==> src/rtl/ir_pkg.sv <==
// ir_pkg: shared FSM states, frame timing constants and phase-length lookup for the IR wand transmitter.
package ir_pkg;
   typedef enum logic [2:0] {IDLE, HDR_MARK, HDR_SPACE, BIT_MARK, BIT_SPACE, STOP_MARK, GAP} state_t;
   localparam int unsigned HDR_MARK_U   = 16;
   localparam int unsigned HDR_SPACE_U  = 8;
   localparam int unsigned BIT_MARK_U   = 1;
   localparam int unsigned BIT0_SPACE_U = 1;
   localparam int unsigned BIT1_SPACE_U = 3;
   localparam int unsigned STOP_MARK_U  = 1;
   localparam int unsigned FRAME_W      = 16;
   localparam int unsigned FRAME_U      = HDR_MARK_U + HDR_SPACE_U + FRAME_W * BIT_MARK_U
                                          + (FRAME_W / 2) * (BIT0_SPACE_U + BIT1_SPACE_U) + STOP_MARK_U;

   function automatic int unsigned phase_units(input state_t s, input logic bit_val, input int unsigned gap_u);
      return s == HDR_MARK  ? HDR_MARK_U :
             s == HDR_SPACE ? HDR_SPACE_U :
             s == BIT_SPACE ? (bit_val ? BIT1_SPACE_U : BIT0_SPACE_U) :
             s == GAP       ? gap_u :
             s == STOP_MARK ? STOP_MARK_U : BIT_MARK_U;
   endfunction

   function automatic logic is_mark(input state_t s);
      return s == HDR_MARK || s == BIT_MARK || s == STOP_MARK;
   endfunction
endpackage

==> src/rtl/ir_carrier_gen.sv <==
// ir_carrier_gen: registered square-wave carrier that restarts high on every mark entry and is cut when en drops.
module ir_carrier_gen #(
   parameter int unsigned HALF_CARRIER = 658
) (
   input  logic CLOCK_50,
   input  logic reset,
   input  logic restart,
   input  logic en,
   output logic carrier
);
   localparam int unsigned CW = $clog2(HALF_CARRIER) + 1;

   logic [CW-1:0] cnt;
   logic          half_end;

   assign half_end = cnt == CW'(HALF_CARRIER - 1);

   always_ff @(posedge CLOCK_50 or posedge reset) begin
      if (reset) begin
         cnt     <= '0;
         carrier <= 1'b0;
      end else if (restart) begin
         cnt     <= '0;
         carrier <= 1'b1;
      end else if (en) begin
         cnt     <= half_end ? '0 : cnt + 1'b1;
         carrier <= half_end ? ~carrier : carrier;
      end else begin
         cnt     <= '0;
         carrier <= 1'b0;
      end
   end
endmodule

==> src/rtl/ir_wand_tx.sv <==
// ir_wand_tx: serialises an 8-bit spell code into a pulse-distance IR frame on a carrier.
module ir_wand_tx
   import ir_pkg::*;
#(
   parameter int unsigned UNIT_CYC     = 28125,
   parameter int unsigned HALF_CARRIER = 658,
   parameter int unsigned GAP_U        = 40
) (
   input  logic       CLOCK_50,
   input  logic       reset,
   input  logic       start,
   input  logic [7:0] spell_id,
   output logic       ready,
   output logic       busy,
   output logic       done,
   output logic       ir_out
);
   localparam int unsigned CW = $clog2(UNIT_CYC + 1);
   localparam int unsigned UW = $clog2((GAP_U > HDR_MARK_U ? GAP_U : HDR_MARK_U) + 1);

   state_t             state;
   logic [CW-1:0]      cyc_cnt;
   logic [UW-1:0]      unit_cnt;
   logic [FRAME_W-1:0] sr;
   logic [3:0]         idx;
   logic               unit_end, phase_end, accept, restart, en;

   assign unit_end  = cyc_cnt == CW'(UNIT_CYC - 1);
   assign phase_end = unit_end && unit_cnt == UW'(phase_units(state, sr[0], GAP_U) - 1);
   assign accept    = state == IDLE && start;
   // Every space that ends leads into a mark (HDR_SPACE->BIT_MARK, BIT_SPACE->BIT/STOP_MARK).
   assign restart   = accept || (phase_end && (state == HDR_SPACE || state == BIT_SPACE));
   assign en        = is_mark(state) && !phase_end;
   assign ready     = ~busy;

   ir_carrier_gen #(.HALF_CARRIER(HALF_CARRIER)) u_carrier (
      .CLOCK_50 (CLOCK_50),
      .reset    (reset),
      .restart  (restart),
      .en       (en),
      .carrier  (ir_out)
   );

   always_ff @(posedge CLOCK_50 or posedge reset) begin
      if (reset) begin
         state    <= IDLE;
         cyc_cnt  <= '0;
         unit_cnt <= '0;
         sr       <= '0;
         idx      <= '0;
         busy     <= 1'b0;
         done     <= 1'b0;
      end else begin
         done <= 1'b0;
         if (state == IDLE) begin
            cyc_cnt  <= '0;
            unit_cnt <= '0;
            if (start) begin
               sr    <= {~spell_id, spell_id};
               idx   <= '0;
               busy  <= 1'b1;
               state <= HDR_MARK;
            end
         end else if (phase_end) begin
            cyc_cnt  <= '0;
            unit_cnt <= '0;
            case (state)
               HDR_MARK:  state <= HDR_SPACE;
               HDR_SPACE: state <= BIT_MARK;
               BIT_MARK:  state <= BIT_SPACE;
               BIT_SPACE: begin
                  sr    <= sr >> 1;
                  idx   <= idx + 1'b1;
                  state <= idx == 4'(FRAME_W - 1) ? STOP_MARK : BIT_MARK;
               end
               STOP_MARK: begin
                  done  <= 1'b1;
                  state <= GAP;
               end
               GAP: begin
                  busy  <= 1'b0;
                  state <= IDLE;
               end
               default:   state <= IDLE;
            endcase
         end else begin
            cyc_cnt  <= unit_end ? '0 : cyc_cnt + 1'b1;
            unit_cnt <= unit_end ? unit_cnt + 1'b1 : unit_cnt;
         end
      end
   end
endmodule

==> config.mk <==
export PLATFORM = ihp-sg13g2
export DESIGN_NAME = ir_wand_tx
export DESIGN_NICKNAME = d
export VERILOG_FILES = /design/src/rtl/ir_pkg.sv /design/src/rtl/ir_carrier_gen.sv /design/src/rtl/ir_wand_tx.sv
export SDC_FILE = /design/constraint.sdc
export NUM_CORES = 1
export LEC_CHECK = 0
export ABC_CLOCK_PERIOD_IN_PS = 1800
export BUFFER_PORTS_ARGS = -buffer_cell sg13g2_buf_1
export CORE_MARGIN = 20
export CORE_UTILIZATION = 62
export CTS_BUF_LIST = sg13g2_buf_8
export DETAILED_ROUTE_END_ITERATION = 8
export GPL_TIMING_DRIVEN = 0
export HOLD_SLACK_MARGIN = 0.05
export PLACE_DENSITY = 0.83
export SLEW_MARGIN = 20
export SYNTH_ARGS = -nofsm -noshare
export SYNTH_HDL_FRONTEND = slang
export SYNTH_SLANG_ARGS = --single-unit
export TNS_END_PERCENT = 30
==> constraint.sdc <==
create_clock -name CLOCK_50 -period 1.8 [get_ports CLOCK_50]
set_input_delay 0.27 -clock CLOCK_50 [delete_from_list [all_inputs] [get_ports CLOCK_50]]
set_output_delay 0.27 -clock CLOCK_50 [all_outputs]
set_load 0.005 [all_outputs]
==> results by group, run 1 <==
Outcome
  – Status: finished, violations left
  – Failing checks: fanout limit

Synth
  – Synth Register Bits: 58
  – XOR/XNOR Fraction of Synth Area: under 10%
  – Primary FF master, synth: dfrbpq_1
  – Netlist cell types: 31
  – Seq/Total Area, Yosys: between 50% and 60%
  – Largest area contributor in the netlist: dfrbpq_1
  – Largest family of logic cells by synthesized area: simple AND/OR/NAND/NOR gates
  – Cells after Synth: about 320
  – Post-synth top area share: a little over half
  – Simple-gate share of the synthesized area: 26.6%
  – Ys Warns: 1
  – Compound-Gate Fraction of Synth Area: between 8 and 9%
  – Mux cell area share after synthesis: 0%
  – Mapped Area: 5390 um^2
  – Ranking of synthesized cells by area: dfrbpq_1 (53%), nor2_1 (6.7%), xor2_1 (4.6%)
  – Syn nets: between 300 and 400
  – Avg Inst Size Synth: between 15 and 20 um^2

STA
  – Final Cycle Share: between 90% and 100%
  – Final worst slack: 0.0812 ns
  – Worst-Margin Slew: 0.470 ns
  – Max Slew Vio Count: 0
  – Max frequency: between 0.5 and 0.6 GHz
  – Max-fanout violation count: 1
  – Max-Slew Margin vs Limit: 81.2%
  – RSZ-0062 raised after global routing: false
  – Fin. Hold Viols: 0
  – Final setup viols: 0
  – Min Tclk post-route: around 1.7 ns
  – Clock skew: about 0.0042 ns

Global routing
  – Top Usage Layer GRT: Metal2
  – Metal2 Resource Use GR: a little under a fifth
  – Gr usage total: under 10%
  – Largest net degree at the start of global routing: 17
  – First-pass GRT wire length: 14,600 um
  – Metal4 usage: 0%
  – Metal3 Resource Use GR: between 10% and 20%
  – GRT overflow: 0
  – Vias in the first global route: 2,449
  – Initial antenna violation count: 0

Clocking
  – Clock Root Buffer: buf_8
  – CTS tree: built
  – H-Tree Depth: 4
  – CTS sink cnt: 58
  – Reg clk slew, reported paths: 0.03 ns
  – Worst-skew pair later-pin latency: approximately 0.22 ns
  – CTS max path bufs: 2
  – Number of CTS-inserted buffers: 17

Layout
  – # fillers: approximately 340
  – Area delta synth->final: 13.6%
  – Nets@finish: between 300 and 400
  – Non-Filler Instances: 384
  – Fraction of layout cells with a size suffix above 1: 9.11%
  – Final instance area: ~6000 um^2
  – N_diodes: 0

Power
  – Total Power: 3.52 mW
  – Pwr dens: between 500 and 600 nW/um^2
  – LEAKAGE: ~160 nW
  – VDD IR max: 3980 uV

Routing
  – Total number of vias: roughly 2,500
  – DRT Pass-1 Iters: 4
  – Post-Route WL: a little over 9000 um
  – # DRC: 0
  – Vias per cell: approximately 6.5
  – Starting DRT DRC Count: about 100
  – Post-DRT Antenna Nets: 0
  – WL per Instance: approximately 24 um

Floorplanning
  – Row Count: 23
  – Io pins: 15
  – Height of the die: ~130 um
  – Core area: around 8100 um^2
  – Width of the die: 133 um
  – Die footprint: around 18,000 um^2
  – Initial Util: about two thirds
  – Tap cells: 0

Worst setup path
  – Endpoint type of the worst setup path: register
  – Slowest CP cell: dfrbpq_1
  – Critical path startpoint category: register
  – R2R Path End: sr[1]$_DFFE_PP0P_
  – Launch point of the worst path: state[1]$_DFFE_PP0P_
  – Worst EP required: around 1.9 ns
  – CP max stage delay: 0.23 ns
  – R2R depth: 10
  – Crit Path Category: register to register
  – Worst endpoint data arrival time: 1.78 ns
  – Crit-path most repeated cell: buf_1
  – Cells along the critical path: buf_2 > buf_1 > nor2_1 > nand3_1 > nand3b_1 > nor4_2 > a21oi_2 > buf_4 > buf_1 > a221oi_1
  – FF-to-FF Start: state[1]$_DFFE_PP0P_
  – Critical Path Fanout Max: 8
  – End of the critical path: sr[1]$_DFFE_PP0P_
  – Reg-to-reg slack, setup: between 0.08 and 0.09 ns

Placed design
  – Port buffer count: 14
  – Cell total after placement: approximately 360
  – GPL Wtd Cong: approximately 0.47
  – Area after DPL: approximately 5600 um^2
  – DPL Wire Length: around 6500 um
  – Setup WS pre-CTS: -0.0688 ns

Flow run
  – Max_cap viols: 0

Min path
  – Worst hold path stage count: 3
  – Worst min path class: input port to register
-- critical path, delay by kind of cell, from the launching register on --
family	cells	cell delay, ns
AOI/OAI and AO/OA	2	0.34
DFF	1	0.23
buffers and inverters	4	0.53
and+or+nand+nor	4	0.45
-- per-stage QoR --
step                setup TNS, ns  hold slack (ns)  utilization (%)
floorplan                       0            0.272                -
global placement            -4.56            0.286             68.2
detailed placement         -0.276            0.295             69.9
CTS                             0            0.245             75.5
global route                    0            0.247             76.1
finish                          0            0.256             76.1
-- synth_stat cells (3+ instances only) --
cell type  count
xnor2_1       13
buf_2          5
nand2b_1       7
nor4_2         3
nor2_1        50
a21o_1         5
nand2_1       23
inv_1         25
buf_1          4
nand4_1        9
xor2_1        17
nand3_1       20
a21oi_1        6
o21ai_1       12
nor3_1         9
or4_1          4
dfrbpq_1      58
and2_1        13
a221oi_1      14
nor4_1         9
or2_1          3
-- sequential cells by signal, summed over array words and instances (netlist names) --
register and flops:
done 1, sr 16, idx 4, cyc_cnt 15, state 3, unit_cnt 6
busy 1, u_carrier.cnt 11, u_carrier.carrier 1
-- cell usage in the layout, fill, tap and decap left out, drive strengths merged, types with 13 or more instances in the layout --
master  count
inv        31
xor2       17
buf        66
nor2       52
nand2      24
xnor2      13
a221oi     14
dfrbpq     58
nand3      20
and2       13
-- logic make-up (layout without fill, tap and decap cells) --
group,after synthesis,after routing
AO/OA/AOI/OAI,39,39
XOR/XNOR,30,30
buffers and inverters,35,97
flip-flops,58,58
AND/OR/NAND/NOR,160,160
-- cell type report --
class,instances,area [um^2],area share [%]
multi-input combinational,229,2340,38.2
clock buffer,17,401,6.54
inverter,25,136,2.22
sequential,58,2840,46.4
buffer,10,88.9,1.45
clock inverter,6,32.7,0.533
timing repair buffer,39,287,4.68
-- report_power, final --
part	internal, mW	switching [mW]	total [mW]
combinational	0.142	0.167	0.309
clock	0.694	0.370	1.06
sequential	2.03	0.114	2.14
total	2.86	0.652	3.52
-- worst min-delay path by stage --
stage	slack [ns]	start	to
floorplan	0.27	sr[13]$_DFFE_PP0P_	sr[13]$_DFFE_PP0P_
global placement	0.29	sr[13]$_DFFE_PP0P_	sr[13]$_DFFE_PP0P_
detailed placement	0.30	sr[6]$_DFFE_PP0P_	sr[5]$_DFFE_PP0P_
CTS	0.24	spell_id[0]	sr[0]$_DFFE_PP0P_
global route	0.25	spell_id[0]	sr[0]$_DFFE_PP0P_
finish	0.26	spell_id[3]	sr[3]$_DFFE_PP0P_
-- what timing repair did --
item	in CTS	in global routing
hold buffers	0	0
setup endpoints to repair	15	14
pin swaps	1	3
resized for setup	1	3
setup buffers	1	5
hold endpoints to repair	0	0
cloned	0	0
-- metal layers --
| metal | wire (um) | vias up |
|---|---|---|
| Metal4 | 309 | 0 |
| Metal2 | 4750 | 1149 |
| Metal1 | - | 1276 |
| Metal5 | 0 | - |
| Metal3 | 3990 | 82 |
Note: power is estimated with default switching activity, not from simulation.
==> inputs of run 2 (changes only) <==
--- a/config.mk
+++ b/config.mk
@@ -5,7 +5,7 @@
 export SDC_FILE = /design/constraint.sdc
 export NUM_CORES = 1
 export LEC_CHECK = 0
-export ABC_CLOCK_PERIOD_IN_PS = 1800
+export ABC_CLOCK_PERIOD_IN_PS = 1600
 export BUFFER_PORTS_ARGS = -buffer_cell sg13g2_buf_1
 export CORE_MARGIN = 20
 export CORE_UTILIZATION = 62
==> constraint.sdc (replaced) <==
create_clock -name CLOCK_50 -period 1.6 [get_ports CLOCK_50]
set_input_delay 0.24 -clock CLOCK_50 [delete_from_list [all_inputs] [get_ports CLOCK_50]]
set_output_delay 0.24 -clock CLOCK_50 [all_outputs]
set_load 0.005 [all_outputs]
==> run 2 against run 1 <==
The flow still finishes with violations (fanout limit). Critical path depth fell by 1. Total power is 13% higher. Register-to-register slack got worse by 0.04 ns. Sequential power increased by 13%. Sequential share of layout area is 0.55 points lower. Largest cell class unchanged.
==> results by group, run 2 (same netlist as run 1, synthesis figures left out) <==
Outcome
  – Status: finished, violations left
  – Failing checks: fanout limit

Flow run
  – Max_cap viols: 0

Routing
  – Starting DRT DRC Count: around 120
  – Total number of vias: approximately 2,500
  – Vias per cell: 6.55
  – # DRC: 0
  – Post-DRT Antenna Nets: 0
  – DRT Pass-1 Iters: 4
  – Post-Route WL: 9160 um
  – WL per Instance: 23.8 um

Clocking
  – CTS max path bufs: 2
  – Number of CTS-inserted buffers: 17
  – Worst-skew pair later-pin latency: 0.22 ns
  – CTS sink cnt: 58
  – H-Tree Depth: 4
  – Clock Root Buffer: buf_8
  – CTS tree: built
  – Reg clk slew, reported paths: about 0.030 ns

STA
  – Final Cycle Share: a little over nine tenths
  – Final setup viols: 0
  – Max-Slew Margin vs Limit: roughly 90%
  – Clock skew: 0.00474 ns
  – Max Slew Vio Count: 0
  – Max-fanout violation count: 1
  – Min Hold Slack: roughly 0.23 ns
  – Min Tclk post-route: 1.56 ns
  – Worst-Margin Slew: 0.258 ns
  – Max frequency: around 0.64 GHz
  – Fin. Hold Viols: 0

Worst setup path
  – Critical path's top delay family: compound AO/OA/AOI/OAI gates
  – Slowest CP cell: nor4_2
  – Cells along the critical path: buf_2 > buf_2 > o21ai_1 > a21oi_2 > nor4_2 > a21oi_2 > buf_4 > buf_2 > a221oi_1
  – Critical path startpoint category: register
  – Critical Path Fanout Max: 8
  – Worst endpoint data arrival time: roughly 1.6 ns
  – CP max stage delay: around 0.22 ns
  – Endpoint type of the worst setup path: register
  – Crit-path most repeated cell: buf_2
  – Buffers & Inverters on Critical Path: 4
  – Worst EP required: around 1.7 ns
  – Crit Path Category: register to register

Placed design
  – Area after DPL: roughly 5600 um^2
  – Port buffer count: 14
  – DPL Wire Length: ~6500 um
  – GPL Wtd Cong: between 0.4 and 0.5

Floorplanning
  – Tap cells: 0
  – Width of the die: around 130 um
  – Die footprint: around 18,000 um^2
  – Initial Util: approximately 67%
  – Height of the die: approximately 130 um
  – Row Count: 23
  – Core area: around 8100 um^2
  – Io pins: 15

Global routing
  – Largest net degree at the start of global routing: 17
  – Initial antenna violation count: 0
  – GRT overflow: 0
  – First-pass GRT wire length: between 10,000 and 15,000 um
  – Vias in the first global route: 2,471
  – Gr usage total: under 10%

Min path
  – Worst min path class: input port to register

Layout
  – Final instance area: between 6000 and 7000 um^2
  – Most common cell after layout, fill and taps aside: dfrbpq_1
  – # fillers: between 300 and 400
  – Area delta synth->final: 15.2%
  – Top Registers: sr (16), cyc_cnt (15), u_carrier.cnt (11)
  – Fraction of layout cells with a size suffix above 1: roughly an eighth
  – Most frequent cells in the layout: dfrbpq_1 (55), nor2_1 (49), buf_1 (36)
  – Max reg flops: 16
  – N_diodes: 0
  – Nets@finish: a little under 400
  – Largest Register: sr

Power
  – VDD IR max: between 5000 and 6000 uV
  – LEAKAGE: approximately 160 nW
  – Pwr dens: 637 nW/um^2
  – Total Power: 3.96 mW
==> run 2: cell count changes in the layout (fill, tap and decap cells not counted), moves of 2 or more <==
cell      before  now
nor4_1         8    6
dfrbpq_1      58   55
buf_4          1    3
nor3_1         9    7
buf_1         41   36
dfrbpq_2       0    3
nor3_2         0    2
nor4_2         4    6
buf_2          7   11
==> run 2: final cells by class <==
cell class | count | area, um^2 | share of cell area (%)
Buffer | 10 | 90.7 | 1.46
Clock buffer | 17 | 401 | 6.45
Clock inverter | 6 | 32.7 | 0.526
Inverter | 25 | 136 | 2.19
Multi-Input combinational cell | 229 | 2390 | 38.5
Sequential cell | 58 | 2850 | 45.8
Timing Repair Buffer | 40 | 314 | 5.05
==> run 2: repair_timing <==
action,CTS,global route
pin swaps,6,8
hold endpoints to repair,0,0
setup buffers,5,2
cloned,0,0
hold buffers,0,0
resized for setup,8,12
endpoints found under the setup margin,27,31
==> run 2: worst paths after layout <==
kind | slack (ns) | start | endpoint | depth (start not counted)
setup / recovery | 0.04 | state[0]$_DFFE_PP0P_ | sr[1]$_DFFE_PP0P_ | 9
hold / removal | 0.23 | spell_id[3] | sr[3]$_DFFE_PP0P_ | 3
setup reg to reg | 0.04 | state[0]$_DFFE_PP0P_ | sr[1]$_DFFE_PP0P_ | 9
hold reg to reg | 0.31 | sr[4]$_DFFE_PP0P_ | sr[4]$_DFFE_PP0P_ | 2
max in group asynchronous | 0.67 | reset | sr[2]$_DFFE_PP0P_ | 5
min in group asynchronous | 0.52 | reset | u_carrier.cnt[7]$_DFF_PP0_ | 4
==> run 2: where the power goes <==
group | switching [mW] | internal, mW
Sequential | 0.129 | 2.28
Combinational | 0.189 | 0.160
Clock | 0.418 | 0.781
==> run 2: per-stage QoR <==
stage	util [%]	setup TNS [ns]	std cells	setup WS [ns]
after floorplan	-	0	322	0.135
after global placement	68.2	-14.65	336	-0.265
after detailed placement	69.9	-3.70	355	-0.269
after CTS	76.3	0	383	0.00301
after global routing	77.2	-0.0376	385	-0.0195
final	77.2	0	385	0.0449
==> run 2: routing by layer <==
layer   global-route usage (%)  up-vias  routed length (um)
Metal5                       0        -                  23
Metal4                       0        3                 347
Metal3                    11.4       77                3950
Metal2                    19.2     1162                4840
Metal1                       -     1280                   -
==> run 2: worst reg2reg max path, delay by kind of cell, from the launching register on <==
family	cells	stage delay [ns]
buffers and inverters	4	0.42
AOI/OAI and AO/OA	4	0.56
and+or+nand+nor	1	0.22
DFF	1	0.20
==> inputs of run 3 (changes only) <==
--- a/config.mk
+++ b/config.mk
@@ -13,9 +13,10 @@
 export DETAILED_ROUTE_END_ITERATION = 8
 export GPL_TIMING_DRIVEN = 0
 export HOLD_SLACK_MARGIN = 0.05
-export PLACE_DENSITY = 0.83
-export SLEW_MARGIN = 20
+export PLACE_DENSITY = 0.82
+export SLEW_MARGIN = 10
 export SYNTH_ARGS = -nofsm -noshare
 export SYNTH_HDL_FRONTEND = slang
+export SYNTH_HIERARCHICAL = 1
 export SYNTH_SLANG_ARGS = --single-unit
 export TNS_END_PERCENT = 30
==> run 3 against run 2 <==
The flow finishes with violations (fanout limit, setup timing). Combinational power down 87%. Routed wire length up 13%. Synthesized cell count down 2.5%. Total power down 21%. Register-to-register slack worse by 0.12 ns. Clock skew down 0.0011 ns. Setup slack worse by 0.12 ns. Via count up 5.2%. Largest power group unchanged. Highest routed layer unchanged.
==> results by group, run 3 <==
Clocking
  – Clock Root Buffer: buf_8
  – CTS tree: built
  – Reg clk slew, reported paths: about 0.030 ns
  – Post-CTS Hold Buffers: 0
  – Number of CTS-inserted buffers: 17
  – H-Tree Depth: 4
  – CTS max path bufs: 2
  – CTS sink cnt: 58
  – Worst-skew pair later-pin latency: approximately 0.22 ns

Power
  – Pwr dens: 462 nW/um^2
  – Clock Power Share: 38.1%
  – Combinational power share: under 10%
  – Total Power: 3.15 mW
  – LEAKAGE: ~160 nW
  – Psw: 450 uW
  – Switch share: 14.3%
  – Sequential fraction of design power: 60.5%
  – Int Pwr: 2.70 mW
  – VDD IR max: about 4300 uV

Routing
  – DRT Pass-1 Iters: 4
  – Post-DRT Antenna Nets: 0
  – Total number of vias: around 2,700
  – Vias per cell: between 6 and 7
  – Post-Route WL: between 10,000 and 15,000 um
  – Starting DRT DRC Count: ~160
  – # DRC: 0
  – WL per Instance: 25.0 um

Floorplanning
  – Core area: approximately 8500 um^2
  – Io pins: 15
  – Tap cells: 0
  – Die footprint: approximately 18,000 um^2
  – Height of the die: about 130 um
  – Width of the die: 134 um
  – Row Count: 24
  – Initial Util: 64.8%

Global routing
  – Largest net degree at the start of global routing: 17
  – First-pass GRT wire length: approximately 16,000 um
  – Initial antenna violation count: 0
  – Vias in the first global route: roughly 2,600
  – GRT overflow: 0
  – Gr usage total: under 10%

Synth
  – Synth Register Bits: 58
  – Seq/Total Area, Yosys: 51.3%
  – Syn nets: between 300 and 400
  – Post-synth top area share: approximately half
  – Cells after Synth: around 310
  – Netlist cell types: 32
  – Largest area contributor in the netlist: dfrbpq_1
  – Mapped Area: approximately 5500 um^2
  – Ranking of synthesized cells by area: dfrbpq_1 (51%), mux2_1 (7.9%), nor2_1 (5.1%)
  – Avg Inst Size Synth: between 15 and 20 um^2
  – Most frequent cell after synthesis: dfrbpq_1
  – Post-synth top cells: dfrbpq_1 (58), nor2_1 (39), nand2_1 (27)
  – Primary FF master, synth: dfrbpq_1
  – Ys Warns: 4

Layout
  – Most frequent cells in the layout: buf_1 (71), dfrbpq_1 (50), nor2_1 (39)
  – Nets@finish: 420
  – Area delta synth->final: 23.0%
  – Most common cell after layout, fill and taps aside: buf_1
  – Top Registers: sr (16), cyc_cnt (15), u_carrier/cnt (11)
  – Max reg flops: 16
  – N_diodes: 0
  – Fraction of layout cells with a size suffix above 1: between 10 and 15%
  – Largest Register: sr
  – Final core utilization: 79.7%

STA
  – Max-fanout violation count: 1
  – Final Cycle Share: 105%
  – Min Tclk post-route: 1.68 ns
  – RSZ-0062 raised after global routing: true
  – Max Slew Vio Count: 0
  – Fin. Hold Viols: 0
  – Max frequency: 0.596 GHz
  – Worst-Margin Slew: 0.257 ns
  – Min Hold Slack: 0.251 ns
  – Max-Slew Margin vs Limit: around nine tenths
  – Final worst slack: -0.0787 ns
  – Clock skew: between 0.003 and 0.004 ns
  – Final setup viols: 28

Placed design
  – Setup WS pre-CTS: -0.689 ns
  – DPL Wire Length: 6620 um
  – GPL Wtd Cong: slightly below 0.5
  – Port buffer count: 14

Outcome
  – Status: finished, violations left
  – Failing checks: fanout limit, setup timing

Worst setup path
  – Worst endpoint data arrival time: between 1.5 and 2 ns
  – Crit Path Category: register to register
  – Critical path startpoint category: register
  – Critical Path Fanout Max: 8
  – Worst EP required: about 1.7 ns
  – Endpoint type of the worst setup path: register

Min path
  – Worst min path class: input port to register

Flow run
  – Max_cap viols: 0
==> run 3: power by group through the flow <==
stage / registers (mW) / logic, mW / clock network, mW
6_report: 1.90 / 0.0450 / 1.20
5_1_grt: 1.90 / 0.0494 / 1.28
4_1_cts: 1.90 / 0.0453 / 1.21
3_5_place_dp: 1.92 / 0.0443 / 0
3_3_place_gp: 1.92 / 0.0371 / 0
2_1_floorplan: 1.92 / 0.0232 / 0
==> run 3: worst max-delay path, cell delays in order (launching register included) <==
cell,delay [ns]
dfrbpq_1,0.17
buf_4,0.07
buf_8,0.08
or2_1,0.11
a22oi_1,0.10
xor2_1,0.16
buf_1,0.10
buf_1,0.08
nor4_2,0.04
buf_1,0.09
nand2b_1,0.05
nand3_1,0.10
nand2b_1,0.13
inv_1,0.05
o21ai_1,0.12
nor2_1,0.09
==> run 3: cell type report <==
| class | count | area (um^2) |
|---|---|---|
| Buffer | 10 | 160 |
| Clock buffer | 17 | 401 |
| Clock inverter | 6 | 32.7 |
| Fill cell | 331 | 1730 |
| Inverter | 14 | 76.2 |
| Multi-Input combinational cell | 232 | 2580 |
| Sequential cell | 58 | 2860 |
| Timing Repair Buffer | 76 | 702 |
==> run 3: cells by family (layout without fill, tap and decap cells) <==
group | Yosys count | count (layout) | share of synthesized area (%)
AOI/OAI and AO/OA | 31 | 31 | 5.28
and+or+nand+nor | 148 | 148 | 24.3
xor gates and xnor gates | 29 | 29 | 7.61
buffers and inverters | 24 | 123 | 3.57
DFF | 58 | 58 | 51.3
muxes | 24 | 24 | 7.87
==> run 3: per-stage QoR <==
stage,area [um^2],cells,TNS (ns)
2_1_floorplan,5540,314,0
5_1_grt,6810,413,-3.94
6_report,6810,413,-1.28
3_3_place_gp,5640,328,-4.28
4_1_cts,6660,393,-0.409
3_5_place_dp,5790,349,-15.46
==> run 3: timing repair <==
action | CTS | global route
setup buffers | 21 | 21
setup endpoints to repair | 46 | 31
resized for setup | 34 | 10
cloned | 0 | 0
pin swaps | 10 | 14
==> run 3: final timing paths <==
path | endpoint | from | cells past startpoint | slack [ns]
setup / recovery | u_carrier/cnt[9]$_DFF_PP0_ | state[2]$_DFFE_PP0P_ | 15 | -0.08
hold / removal | sr[15]$_DFFE_PP0P_ | spell_id[7] | 3 | 0.25
setup reg to reg | u_carrier/cnt[9]$_DFF_PP0_ | state[2]$_DFFE_PP0P_ | 15 | -0.08
hold reg to reg | sr[15]$_DFFE_PP0P_ | sr[15]$_DFFE_PP0P_ | 2 | 0.30
max in group asynchronous | unit_cnt[5]$_DFFE_PP0P_ | reset | 5 | 0.64
min in group asynchronous | u_carrier/cnt[2]$_DFF_PP0_ | reset | 3 | 0.40
==> run 3: layer usage <==
layer	vias to the layer above	GRT usage, %	wire length, um	part of all wire (%)
Metal1	1327	-	-	-
Metal2	1195	21.2	5290	51
Metal3	129	11.7	4190	41
Metal4	3	0.319	791	7.7
Metal5	-	0	37	0.36
